--- src/rtl/prga_if.sv ---
`default_nettype none
// ============================================================================
// Module      : prga_if
// Description : Bundle of the ARC4 PRGA stage's handshake and memory ports.
//               slave  - the prga block: accepts en, drives rdy and all
//                        addresses, write data and write enables.
//               master - the sequencer/memory side: drives en and the two
//                        synchronous read-data buses.
// Signals     : en, rdy                     start handshake
//               s_addr/s_rddata/s_wrdata/s_wren   shared S memory port
//               ct_addr/ct_rddata           ciphertext read port
//               pt_addr/pt_wrdata/pt_wren   plaintext write port
// Revision    : 1.0 - initial release
// ============================================================================
interface prga_if;
  logic       en;
  logic       rdy;
  logic [7:0] s_addr;
  logic [7:0] s_rddata;
  logic [7:0] s_wrdata;
  logic       s_wren;
  logic [7:0] ct_addr;
  logic [7:0] ct_rddata;
  logic [7:0] pt_addr;
  logic [7:0] pt_wrdata;
  logic       pt_wren;

  modport master (
    output en, s_rddata, ct_rddata,
    input  rdy, s_addr, s_wrdata, s_wren, ct_addr, pt_addr, pt_wrdata, pt_wren
  );

  modport slave (
    input  en, s_rddata, ct_rddata,
    output rdy, s_addr, s_wrdata, s_wren, ct_addr, pt_addr, pt_wrdata, pt_wren
  );
endinterface
`default_nettype wire

--- src/rtl/prga.sv ---
`default_nettype none
// ============================================================================
// Module      : prga
// Description : ARC4 pseudo-random generation stage. Walks the permuted S
//               array, swaps S[i]/S[j] per byte and XORs the keystream byte
//               S[S[i]+S[j]] with a length-prefixed ciphertext (ct[0] = L)
//               to produce plaintext pt[1..L].
// Ports       : clk    - clock
//               rst_n  - asynchronous active-low reset
//               bus    - prga_if.slave: en/rdy handshake, S memory port,
//                        ciphertext read port, plaintext write port
// Options     : PRGA_LEN_ECHO_EN - when defined, pt[0] = L is written before
//               the message bytes (adds one cycle of latency).
// Revision    : 1.0 - initial release
// ============================================================================
module prga (
  input  logic    clk,
  input  logic    rst_n,
  prga_if.slave   bus
);

  localparam logic [3:0] c_IDLE    = 4'd0;
  localparam logic [3:0] c_RD_LEN  = 4'd1;
  localparam logic [3:0] c_CAP_LEN = 4'd2;
`ifdef PRGA_LEN_ECHO_EN
  localparam logic [3:0] c_WR_LEN  = 4'd3;
`endif
  localparam logic [3:0] c_RD_SI   = 4'd4;
  localparam logic [3:0] c_CAP_SI  = 4'd5;
  localparam logic [3:0] c_RD_SJ   = 4'd6;
  localparam logic [3:0] c_CAP_SJ  = 4'd7;
  localparam logic [3:0] c_WR_I    = 4'd8;
  localparam logic [3:0] c_WR_J    = 4'd9;
  localparam logic [3:0] c_RD_PAD  = 4'd10;
  localparam logic [3:0] c_CAP_PAD = 4'd11;
  localparam logic [3:0] c_WR_PT   = 4'd12;
  localparam logic [3:0] c_DONE    = 4'd13;

  logic [3:0] r_state;
  logic [7:0] r_i, r_j, r_k, r_len;
  logic [7:0] r_si, r_sj, r_pad, r_ct;

  logic [7:0] w_s_addr, w_s_wrdata, w_ct_addr, w_pt_addr, w_pt_wrdata;
  logic       w_s_wren, w_pt_wren;

  // Sequential control and datapath registers.
  always_ff @(posedge clk or negedge rst_n) begin
    if (!rst_n) begin
      r_state <= c_IDLE;
      r_i     <= 8'd0;
      r_j     <= 8'd0;
      r_k     <= 8'd0;
      r_len   <= 8'd0;
      r_si    <= 8'd0;
      r_sj    <= 8'd0;
      r_pad   <= 8'd0;
      r_ct    <= 8'd0;
    end else begin
      case (r_state)
        c_IDLE: begin
          if (bus.en) begin
            r_i     <= 8'd0;
            r_j     <= 8'd0;
            r_k     <= 8'd0;
            r_state <= c_RD_LEN;
          end
        end
        c_RD_LEN: r_state <= c_CAP_LEN;
        c_CAP_LEN: begin
          r_len <= bus.ct_rddata;
`ifdef PRGA_LEN_ECHO_EN
          r_state <= c_WR_LEN;
`else
          // No echo write: branch straight on the freshly read length.
          if (bus.ct_rddata == 8'd0) begin
            r_state <= c_DONE;
          end else begin
            r_k     <= 8'd1;
            r_state <= c_RD_SI;
          end
`endif
        end
`ifdef PRGA_LEN_ECHO_EN
        c_WR_LEN: begin
          if (r_len == 8'd0) begin
            r_state <= c_DONE;
          end else begin
            r_k     <= 8'd1;
            r_state <= c_RD_SI;
          end
        end
`endif
        c_RD_SI: begin
          r_i     <= r_i + 8'd1;
          r_state <= c_CAP_SI;
        end
        c_CAP_SI: begin
          r_si    <= bus.s_rddata;
          r_j     <= r_j + bus.s_rddata;
          r_state <= c_RD_SJ;
        end
        c_RD_SJ:  r_state <= c_CAP_SJ;
        c_CAP_SJ: begin
          r_sj    <= bus.s_rddata;
          r_state <= c_WR_I;
        end
        c_WR_I:   r_state <= c_WR_J;
        c_WR_J:   r_state <= c_RD_PAD;
        c_RD_PAD: r_state <= c_CAP_PAD;
        c_CAP_PAD: begin
          r_pad   <= bus.s_rddata;
          r_ct    <= bus.ct_rddata;
          r_state <= c_WR_PT;
        end
        c_WR_PT: begin
          if (r_k == r_len) begin
            r_state <= c_DONE;
          end else begin
            r_k     <= r_k + 8'd1;
            r_state <= c_RD_SI;
          end
        end
        c_DONE:   r_state <= c_IDLE;
        default:  r_state <= c_IDLE;
      endcase
    end
  end

  // Memory-port outputs decode from the current state; every output is zero
  // outside the state that uses it, which also yields the reset values.
  always_comb begin
    w_s_addr    = 8'd0;
    w_s_wrdata  = 8'd0;
    w_s_wren    = 1'b0;
    w_ct_addr   = 8'd0;
    w_pt_addr   = 8'd0;
    w_pt_wrdata = 8'd0;
    w_pt_wren   = 1'b0;
    case (r_state)
`ifdef PRGA_LEN_ECHO_EN
      c_WR_LEN: begin
        w_pt_addr   = 8'd0;
        w_pt_wrdata = r_len;
        w_pt_wren   = 1'b1;
      end
`endif
      // r_i is incremented on this same edge, so present the next value now.
      c_RD_SI: w_s_addr = r_i + 8'd1;
      c_RD_SJ: w_s_addr = r_j;
      c_WR_I: begin
        w_s_addr   = r_i;
        w_s_wrdata = r_sj;
        w_s_wren   = 1'b1;
      end
      // When i == j this overwrites the WR_I value at the same address.
      c_WR_J: begin
        w_s_addr   = r_j;
        w_s_wrdata = r_si;
        w_s_wren   = 1'b1;
      end
      c_RD_PAD: begin
        w_s_addr  = r_si + r_sj;
        w_ct_addr = r_k;
      end
      c_WR_PT: begin
        w_pt_addr   = r_k;
        w_pt_wrdata = r_pad ^ r_ct;
        w_pt_wren   = 1'b1;
      end
      default: ;
    endcase
  end

  assign bus.rdy       = (r_state == c_IDLE);
  assign bus.s_addr    = w_s_addr;
  assign bus.s_wrdata  = w_s_wrdata;
  assign bus.s_wren    = w_s_wren;
  assign bus.ct_addr   = w_ct_addr;
  assign bus.pt_addr   = w_pt_addr;
  assign bus.pt_wrdata = w_pt_wrdata;
  assign bus.pt_wren   = w_pt_wren;

endmodule
`default_nettype wire
--- src/flat_wrapper.sv ---
// flat-port wrapper written by rule: the top's interface ports become plain ports
module prga_flat 
  (clk, rst_n, bus_en, bus_s_rddata, bus_ct_rddata, bus_rdy, bus_s_addr, bus_s_wrdata, bus_s_wren, bus_ct_addr, bus_pt_addr, bus_pt_wrdata, bus_pt_wren);
  prga_if bus_i ();
  input  logic clk;
  input  logic rst_n;
  input wire logic [$bits(bus_i.en)-1:0] bus_en;
  input wire logic [$bits(bus_i.s_rddata)-1:0] bus_s_rddata;
  input wire logic [$bits(bus_i.ct_rddata)-1:0] bus_ct_rddata;
  output wire logic [$bits(bus_i.rdy)-1:0] bus_rdy;
  output wire logic [$bits(bus_i.s_addr)-1:0] bus_s_addr;
  output wire logic [$bits(bus_i.s_wrdata)-1:0] bus_s_wrdata;
  output wire logic [$bits(bus_i.s_wren)-1:0] bus_s_wren;
  output wire logic [$bits(bus_i.ct_addr)-1:0] bus_ct_addr;
  output wire logic [$bits(bus_i.pt_addr)-1:0] bus_pt_addr;
  output wire logic [$bits(bus_i.pt_wrdata)-1:0] bus_pt_wrdata;
  output wire logic [$bits(bus_i.pt_wren)-1:0] bus_pt_wren;
  assign bus_i.en = bus_en;
  assign bus_i.s_rddata = bus_s_rddata;
  assign bus_i.ct_rddata = bus_ct_rddata;
  assign bus_rdy = bus_i.rdy;
  assign bus_s_addr = bus_i.s_addr;
  assign bus_s_wrdata = bus_i.s_wrdata;
  assign bus_s_wren = bus_i.s_wren;
  assign bus_ct_addr = bus_i.ct_addr;
  assign bus_pt_addr = bus_i.pt_addr;
  assign bus_pt_wrdata = bus_i.pt_wrdata;
  assign bus_pt_wren = bus_i.pt_wren;
  prga u_core (.clk(clk), .rst_n(rst_n), .bus(bus_i));
endmodule
--- config.mk ---
export PLATFORM = ihp-sg13g2
export DESIGN_NAME = prga_flat
export DESIGN_NICKNAME = d
export VERILOG_FILES = /design/src/rtl/prga_if.sv /design/src/rtl/prga.sv /design/src/flat_wrapper.sv
export SDC_FILE = /design/constraint.sdc
export NUM_CORES = 1
export LEC_CHECK = 0
export BUFFER_PORTS_ARGS = -buffer_cell sg13g2_buf_1
export CAP_MARGIN = 30
export CORE_MARGIN = 17
export CORE_UTILIZATION = 47
export CTS_BUF_LIST = sg13g2_buf_2 sg13g2_buf_4 sg13g2_buf_8
export CTS_CLUSTER_SIZE = 5
export DETAILED_ROUTE_END_ITERATION = 8
export PLACE_DENSITY = 0.83
export SLEW_MARGIN = 5
export SYNTH_ARGS = -nofsm -noshare
export SYNTH_HDL_FRONTEND = slang
export SYNTH_SLANG_ARGS = --single-unit
--- constraint.sdc ---
create_clock -name clk -period 1.1 [get_ports clk]
set_input_delay 0 -clock clk [delete_from_list [all_inputs] [get_ports clk]]
set_output_delay 0 -clock clk [all_outputs]
set_load 0.03 [all_outputs]
# Word-level counts from Yosys, hierarchy flattened
# Cells that the tools add are included.
# classes
add_sub_neg	4
eq_ne	15
muxes	17
bitwise_logic	1
n_reduce_logical	10
# ops
op	n
$mux W8	6
$pmux W4 S12	1
$pmux W8 S2	3
$pmux W8 S4	1
$pmux W8 S3	1
$eq A4 B4 Y1 const B	5
$add A8 B1 Y8 const B	2
$add A8 B8 Y8	2
$eq A4 B3 Y1 const B	4
$mux W4	3
$eq A8 B8 Y1	1
$logic_not A8 Y1	1
$xor A8 B8 Y8	1
$ne A2 B2 Y1 const B	3
$eq A4 B1 Y1 const B	1
$eq A4 B2 Y1 const B	1
$logic_not A4 Y1	1
$reduce_and A2 Y1	2
$reduce_and A4 Y1	1
$reduce_bool A2 Y1	2
$reduce_or A2 Y1	2
$reduce_bool A3 Y1	1
$mux W1	2
# totals
reg_bits	68
input_bits	19
out_inout_bits	43
word_cells	56

# Longest topological paths before layout
# Gate-level depths: netlist (run 1).
# depth
word_depth	3
mapped_depth	9
mapped_depth_nobuf	7

# Least setup slack after synthesis (run 1)
# No wires, ideal clock.
# synth_path
path_kind	register -> output
start	register u_core.r_si[0]
end	output port bus_s_addr[7]
arrival_ps	1254
required_time_ps	1100
setup_slack_ps	-154
stages_incl_launch_ff	9
path_buffers	1
path_cell_list	dfrbpq_1 > buf_2 > nand4_1 > nand4_1 > or3_1 > a221oi_1 > nor3_1 > mux2_1 > nand4_1
# synth_via
elab_chain_len	2
# synth_rtl
element	line_no	text
from (decl)	prga.sv:41	logic [7:0] r_si, r_sj, r_pad, r_ct;
from (signal assigned)	prga.sv:98	r_si <= bus.s_rddata;
$add A8 B8 Y8	prga.sv:162	w_s_addr = r_si + r_sj;
$pmux W8 S4	prga.sv:139	case (r_state)
to (decl)	flat_wrapper.sv:11	output wire logic [$bits(bus_i.s_addr)-1:0] bus_s_addr;
# No other way between the ends.

# Final worst setup path (run 1)
# layout_path
start	register u_core.r_sj[2]
end	output port bus_s_addr[6]
# layout_via
elab_chain_len	2
# layout_rtl
element	line_no	text
from (decl)	prga.sv:41	
from (signal assigned)	prga.sv:104	r_sj <= bus.s_rddata;
$add A8 B8 Y8	prga.sv:162	
$pmux W8 S4	prga.sv:139	
# No other way between the ends.

==> out/qor.yml, run 1 <==
clock_network:
  root_buffer: "buf_4"
  cts_buffers: 17
  h-tree-depth: 4
  clkSinkCount: 68
  path_clk_slew_ns: 0.03
  clock_latency_ns: 0.34
  cts_tree: "built"
  clockBufferDepth: 2
route:
  routed_via_density: 7.48
  wl_um: 28200
  vias: 5611
  drtIter0Drc: 939
  firstDrtPassIters: 5
  drt.antenna.violating_nets: 0
  routedWlPerCell_um: 37.6
  drc: 0
timing:
  relSlewSlack: 0.881
  setup_slack_ns: -0.726
  fmax_mhz: 548
  rsz0062_at_grt: "yes"
  slew_viol_final: 0
  min_period_ns: 1.83
  tightest_slew_ns: 0.299
  finalCritPeriodShare: 1.66
  final-setup-viol-count: 89
  hold_viol: 0
  drv_fanout: 1
  clock_skew_ns: 0.00462
worst_setup_path:
  cp-end-kind: "primary output"
  worstPathArrival_ns: 1.83
  crit_top_cell: "nand4_1"
  crit_required_ns: 1.10
  reg2reg_depth: 6
  crit_chain: "nand4_1 > nand4_1 > or3_1 > a221oi_1 > nor3_2 > buf_1 > xnor2_1 > o21ai_1 > buf_2"
  critPathLaunchType: "register"
  critPathSlowestCell: "dfrbpq_1"
  path_max_fanout: 5
  crit_path_max_incr_delay_ns: 0.24
  worstSetupPathType: "reg -> out"
floorplanning:
  ios: 62
  core-area_um2: 16000
  n_tap_cell: 0
  die_area_um2: 26600
  die_h_um: 163
  initial_core_util: 0.488
  die_width_um: 163
  rows: 33
grt:
  grt_use_total: 0.122
  grt_max_degree: 17
  gr-total-overflow: 0
  antenna_found_initial: 0
  grt_pass1_wl_um: 36100
  grt_pass1_vias: 4806
layout:
  finalCoreUtilization: 0.740
  multi_input_area_um2: 4190
  nets: 757
  final_common_cell: "buf_1"
  layout-drive-gt1-share: 0.320
  area_growth_pct: 51.6
  layout.cells.most_common_list: "buf_1, buf_8, dfrbpq_1, buf_2, mux2_1"
  fillers: 538
  antennaDiodeCount: 0
  register_area_um2: 3360
place:
  numPortBuffers: 61
  place_hpwl_um: 12900
  place_congestion: 0.485
synth:
  ys_seq_area_frac: 0.425
  synth_compound_area_frac: 0.124
  synth_seq_cells: 68
  syn_area_um2: 7830
  synthSimpleGateAreaFrac: 0.207
  synthMuxAreaShare: 0.0973
  syn_area_per_cell_um2: 16.0
  syn_nets: 509
  synth_comb_area_leader: "simple AND/OR/NAND/NOR gates"
  synth_xor_area_frac: 0.0723
  synth_cell_types: 37
  yosysWarnings: 1
  syn_inst: 490
power_and_ir_drop:
  p_per_area_nw_per_um2: 1180
  power.total_mw: 14.0
  max-vdd-ir-drop_uv: 22400
  leakagePower_nw: 417
hold_path:
  hold_path.class: "in -> reg"
  min_delay_path_depth: 3
job:
  cap_violations: 0
outcome:
  violations: "max-fanout violations, negative setup slack"
  status: "finished, violations left"
[Yosys cell counts (all sizes together)]
library cell	number	area, um^2
nand4	9	98.0
or4	1	14.5
and4	1	14.5
nor3	6	61.7
dfrbpq	68	3330
nand2b	11	99.8
nor2	46	341
a21oi	25	227
nand3b	6	76.2
nand3	14	127
a221oi	6	87.1
a22oi	14	152
nor4	5	65.3
and3	5	63.5
xor2	14	203
mux2	42	762
xnor2	25	363
buf	44	474
nand2	36	265
nor2b	2	18.1
or3	4	50.8
inv	19	105
o21ai	40	363
or2	13	118
a21o	11	142
and2	23	209
[where the power goes]
part | internal (mW) | switching (mW)
Combinational | 3.31 | 3.21
Sequential | 4.75 | 0.758
Clock | 1.17 | 0.843
[layer usage]
metal | global-route usage | wire (um) | up-vias
Metal1 | - | - | 2228
Metal3 | 0.151 | 10100 | 692
Metal4 | 0.0284 | 5380 | 23
Metal5 | 0 | 96 | -
Metal2 | 0.333 | 12600 | 2668
[final cells by class]
class / instances / share of cell area
Clock buffer: 19 / 0.0346
Clock inverter: 12 / 0.00550
Inverter: 19 / 0.0104
Multi-Input combinational cell: 359 / 0.353
Sequential cell: 68 / 0.283
Timing Repair Buffer: 273 / 0.313
[flip-flops by register name, indices dropped and copies added (netlist names)]
register / flops
u_core.r_sj: 8
u_core.r_pad: 8
u_core.r_j: 8
u_core.r_k: 8
u_core.r_ct: 8
u_core.r_state: 4
u_core.r_len: 8
u_core.r_i: 8
u_core.r_si: 8
[stage by stage]
step,worst slack [ns],cells,cell area [um^2],setup TNS (ns),hold slack [ns]
after floorplan,-0.123,490,7920,-0.212,0.0970
after global placement,-0.0891,636,8890,-0.809,0.221
after detailed placement,-0.165,636,8890,-2.15,0.225
after CTS,-0.461,725,11000,-9.35,0.00883
after global routing,-0.804,750,11900,-20.91,0.0452
final,-0.726,750,11900,-16.45,0.0485
[critical path: cells and delay by family (launching register included)]
kind	cells	cell delay [ns]
XOR/XNOR	1	0.09
AND/OR/NAND/NOR	4	0.58
AO/OA/AOI/OAI	2	0.33
buffers and inverters	2	0.24
flip-flops	1	0.24
[timing repair]
| item | CTS | global route |
|---|---|---|
| hold buffers | 15 | 1 |
| resized for setup | 216 | 94 |
| endpoints found under the hold margin | 31 | 1 |
| endpoints found under the setup margin | 78 | 109 |
| setup buffers | 46 | 38 |
| pin swaps | 58 | 50 |
[cell families (layout without fill, tap and decap cells)]
logic type	count (synthesis)	count (layout)
DFF	68	68
muxes	42	42
AOI/OAI and AO/OA	96	96
and+or+nand+nor	182	182
xor gates and xnor gates	39	39
buffers and inverters	63	323
[worst paths after layout]
check,startpoint,end,slack (ns)
worst max-delay path,u_core.r_sj[2],bus_s_addr[6],-0.73
worst min-delay path,bus_s_rddata[1],u_core.r_si[1],0.05
worst max register to register,u_core.r_j[0],u_core.r_j[7],-0.39
worst min register to register,u_core.r_j[3],u_core.r_j[3],0.33
max in group asynchronous,rst_n,u_core.r_si[5],0.37
min in group asynchronous,rst_n,u_core.r_j[0],0.41
Power figures use the tool's default switching activity.
==> inputs of run 2 (changes only) <==
--- a/config.mk
+++ b/config.mk
@@ -12,3 +12,3 @@
 export CTS_BUF_LIST = sg13g2_buf_2 sg13g2_buf_4 sg13g2_buf_8
-export CTS_CLUSTER_SIZE = 5
+export CTS_CLUSTER_SIZE = 8
 export DETAILED_ROUTE_END_ITERATION = 8
==> constraint.sdc (replaced) <==
create_clock -name clk -period 1.1 [get_ports clk]
set_input_delay 0.11 -clock clk [delete_from_list [all_inputs] [get_ports clk]]
set_output_delay 0.11 -clock clk [all_outputs]
set_load 0.03 [all_outputs]
==> run 2 against run 1 <==
The run still ends with max-fanout violations, negative setup slack unresolved. Clock skew is 0.0042 ns higher. Sequential share of layout area rose by 0.43 points. Register-to-register slack got worse by 0.03 ns. Worst setup slack lost 0.087 ns. Routed wire length down 2.7%. Clock power hardly changed. Sequential cell count unchanged. Critical path type unchanged. Critical endpoint is now bus_s_addr[7]. Largest power group unchanged. Highest routed layer unchanged.
==> out/qor.yml, run 2 (synthesis results as in run 1) <==
route:
  drc: 0  # unchanged
  wl_um: 27500  # -2.7%
  drt.antenna.violating_nets: 0  # unchanged
  route.metal3.wl_um: 10200  # +0.69%
  drtIter0Drc: 656  # -30%
  routed_via_density: 7.22  # -3.5%
  wl_metal4_um: 5000  # -7.2%
  vias: 5502  # -1.9%
  routedWlPerCell_um: 36.1  # -4.2%
  wl_metal2_um: 12200  # -3.8%
  firstDrtPassIters: 5  # unchanged
worst_setup_path:
  rrSetupSlack_ns: -0.42  # -0.03 ns
  timing.rr.end: "u_core.r_k[6]"
  reg2reg_from: "u_core.r_state[3]"
  worstSetupPathType: "reg -> out"
  critPathLaunchType: "register"
  crit_top_cell: "nand4_1"
  crit_buf_inv: 1  # -1
  crit_path_max_incr_delay_ns: 0.22  # -0.02 ns
  cp-end-kind: "primary output"
  critPathSlowestCell: "a221oi_1"
  worstPathArrival_ns: 1.80  # -0.03 ns
  path_max_fanout: 6  # +1
  reg2reg_depth: 11  # +5
  crit_required_ns: 0.99  # -0.11 ns
  crit_family: "simple AND/OR/NAND/NOR gates"
  crit_chain: "nand4_1 > nand4_1 > or3_1 > a221oi_1 > nor3_2 > mux2_1 > nand4_1 > buf_2"
clock_network:
  cts_tree: "built"
  path_clk_slew_ns: 0.03  # about the same
  h-tree-depth: 4  # unchanged
  clkSinkCount: 68  # unchanged
  cts_hold_buf: 0  # -15
  cts_buffers: 17  # unchanged
  root_buffer: "buf_4"
  clockBufferDepth: 2  # unchanged
  clock_latency_ns: 0.34  # about the same
floorplanning:
  die_area_um2: 26600  # unchanged
  n_tap_cell: 0  # unchanged
  core-area_um2: 16000  # unchanged
  die_width_um: 163  # unchanged
  rows: 33  # unchanged
  initial_core_util: 0.488  # unchanged
  die_h_um: 163  # unchanged
  ios: 62  # unchanged
power_and_ir_drop:
  p_per_area_nw_per_um2: 1180  # +0.11%
  max-vdd-ir-drop_uv: 26200  # +17%
  leakagePower_nw: 419  # +0.38%
timing:
  rsz0062_at_grt: "yes"
  hold_viol: 0  # unchanged
  relSlewSlack: 0.864  # -0.0165
  clock_skew_ns: 0.00881  # +0.00419 ns
  tightest_slew_ns: 0.340  # +0.0414 ns
  drv_fanout: 1  # unchanged
  min_period_ns: 1.91  # +0.0865 ns
  setup_slack_ns: -0.812  # -0.0865 ns
  fmax_mhz: 523  # -4.5%
  slew_viol_final: 0  # unchanged
  timing.setup.tns_ns: -24.41  # -7.96 ns
  final-setup-viol-count: 95  # +6.7%
  finalCritPeriodShare: 1.74  # +0.0787
outcome:
  violations: "max-fanout violations, negative setup slack"
  status: "finished, violations left"
layout:
  final_common_cell: "buf_1"
  finalInstanceArea_um2: 11700  # -1.6%
  antennaDiodeCount: 0  # unchanged
  layout-drive-gt1-share: 0.319  # -0.00110
  fillers: 572  # +6.3%
  nets: 768  # +1.5%
  stdcell_count: 762  # +1.6%
  layout.cells.most_common_list: "buf_1, buf_8, dfrbpq_1, buf_2, mux2_1"
  area_growth_pct: 49.1
grt:
  grt_use_total: 0.122  # about the same
  grt_pass1_vias: 5052  # +5.1%
  antenna_found_initial: 0  # unchanged
  gr-total-overflow: 0  # unchanged
  grt_pass1_wl_um: 36000  # about the same
  grt_max_degree: 17  # unchanged
place:
  place_hpwl_um: 13100  # +1.1%
  placedCellCount: 663  # +4.2%
  place_congestion: 0.483  # -0.52%
  numPortBuffers: 61  # unchanged
  dpl_worst_slack_ns: -0.286  # -0.122 ns
  place_area_um2: 9110  # +2.6%
job:
  cap_violations: 0  # unchanged
hold_path:
  hold_start: "bus_s_rddata[5]"
  min_delay_path_depth: 2  # -1
  whs_endpoint: "u_core.r_pad[5]"
  hold_path.class: "in -> reg"
-- run 2: repair_timing --
item,CTS,global route
setup buffers,58,37
resized for setup,196,106
cloned,0,0
endpoints found under the setup margin,82,109
pin swaps,53,46
-- run 2: worst max path at each step --
stage,startpoint,end,slack (ns),depth (start not counted)
after floorplan,u_core.r_si[0],bus_s_addr[7],-0.23,8
after global placement,u_core.r_si[2],bus_s_addr[7],-0.20,8
after detailed placement,u_core.r_si[2],bus_s_addr[6],-0.29,8
after CTS,u_core.r_sj[0],bus_s_addr[7],-0.56,8
after global routing,u_core.r_si[2],bus_s_addr[7],-0.93,8
final,u_core.r_si[2],bus_s_addr[7],-0.81,8
-- run 2: layer usage --
layer / track usage / share of wire / vias up
Metal1: - / - / 2257
Metal5: 0 / 0.0049 / -
Metal3: 0.163 / 0.37 / 628
Metal2: 0.325 / 0.44 / 2592
Metal4: 0.0217 / 0.18 / 25
-- run 2: layout make-up --
| cell class | count | area (um^2) | area share |
|---|---|---|---|
| clock buffer | 20 | 419 | 0.0359 |
| clock inverter | 12 | 65.3 | 0.00559 |
| inverter | 19 | 120 | 0.0103 |
| sequential | 68 | 3350 | 0.287 |
| timing repair buffer | 284 | 3500 | 0.300 |
| multi-input combinational | 359 | 4220 | 0.361 |
-- run 2: stage by stage --
step,power [mW],hold slack [ns],utilization
detailed placement,9.35,0.305,0.568
CTS,12.2,0.0111,0.683
global placement,9.15,0.295,0.568
finish,13.8,0.0262,0.728
floorplan,8.38,0.207,-
global route,14.3,0.00670,0.728
-- run 2: power breakdown --
group          switching (mW)  internal (mW)
clock network           0.854           1.18
logic                    3.15           3.17
registers               0.724           4.75
total                    4.73           9.10
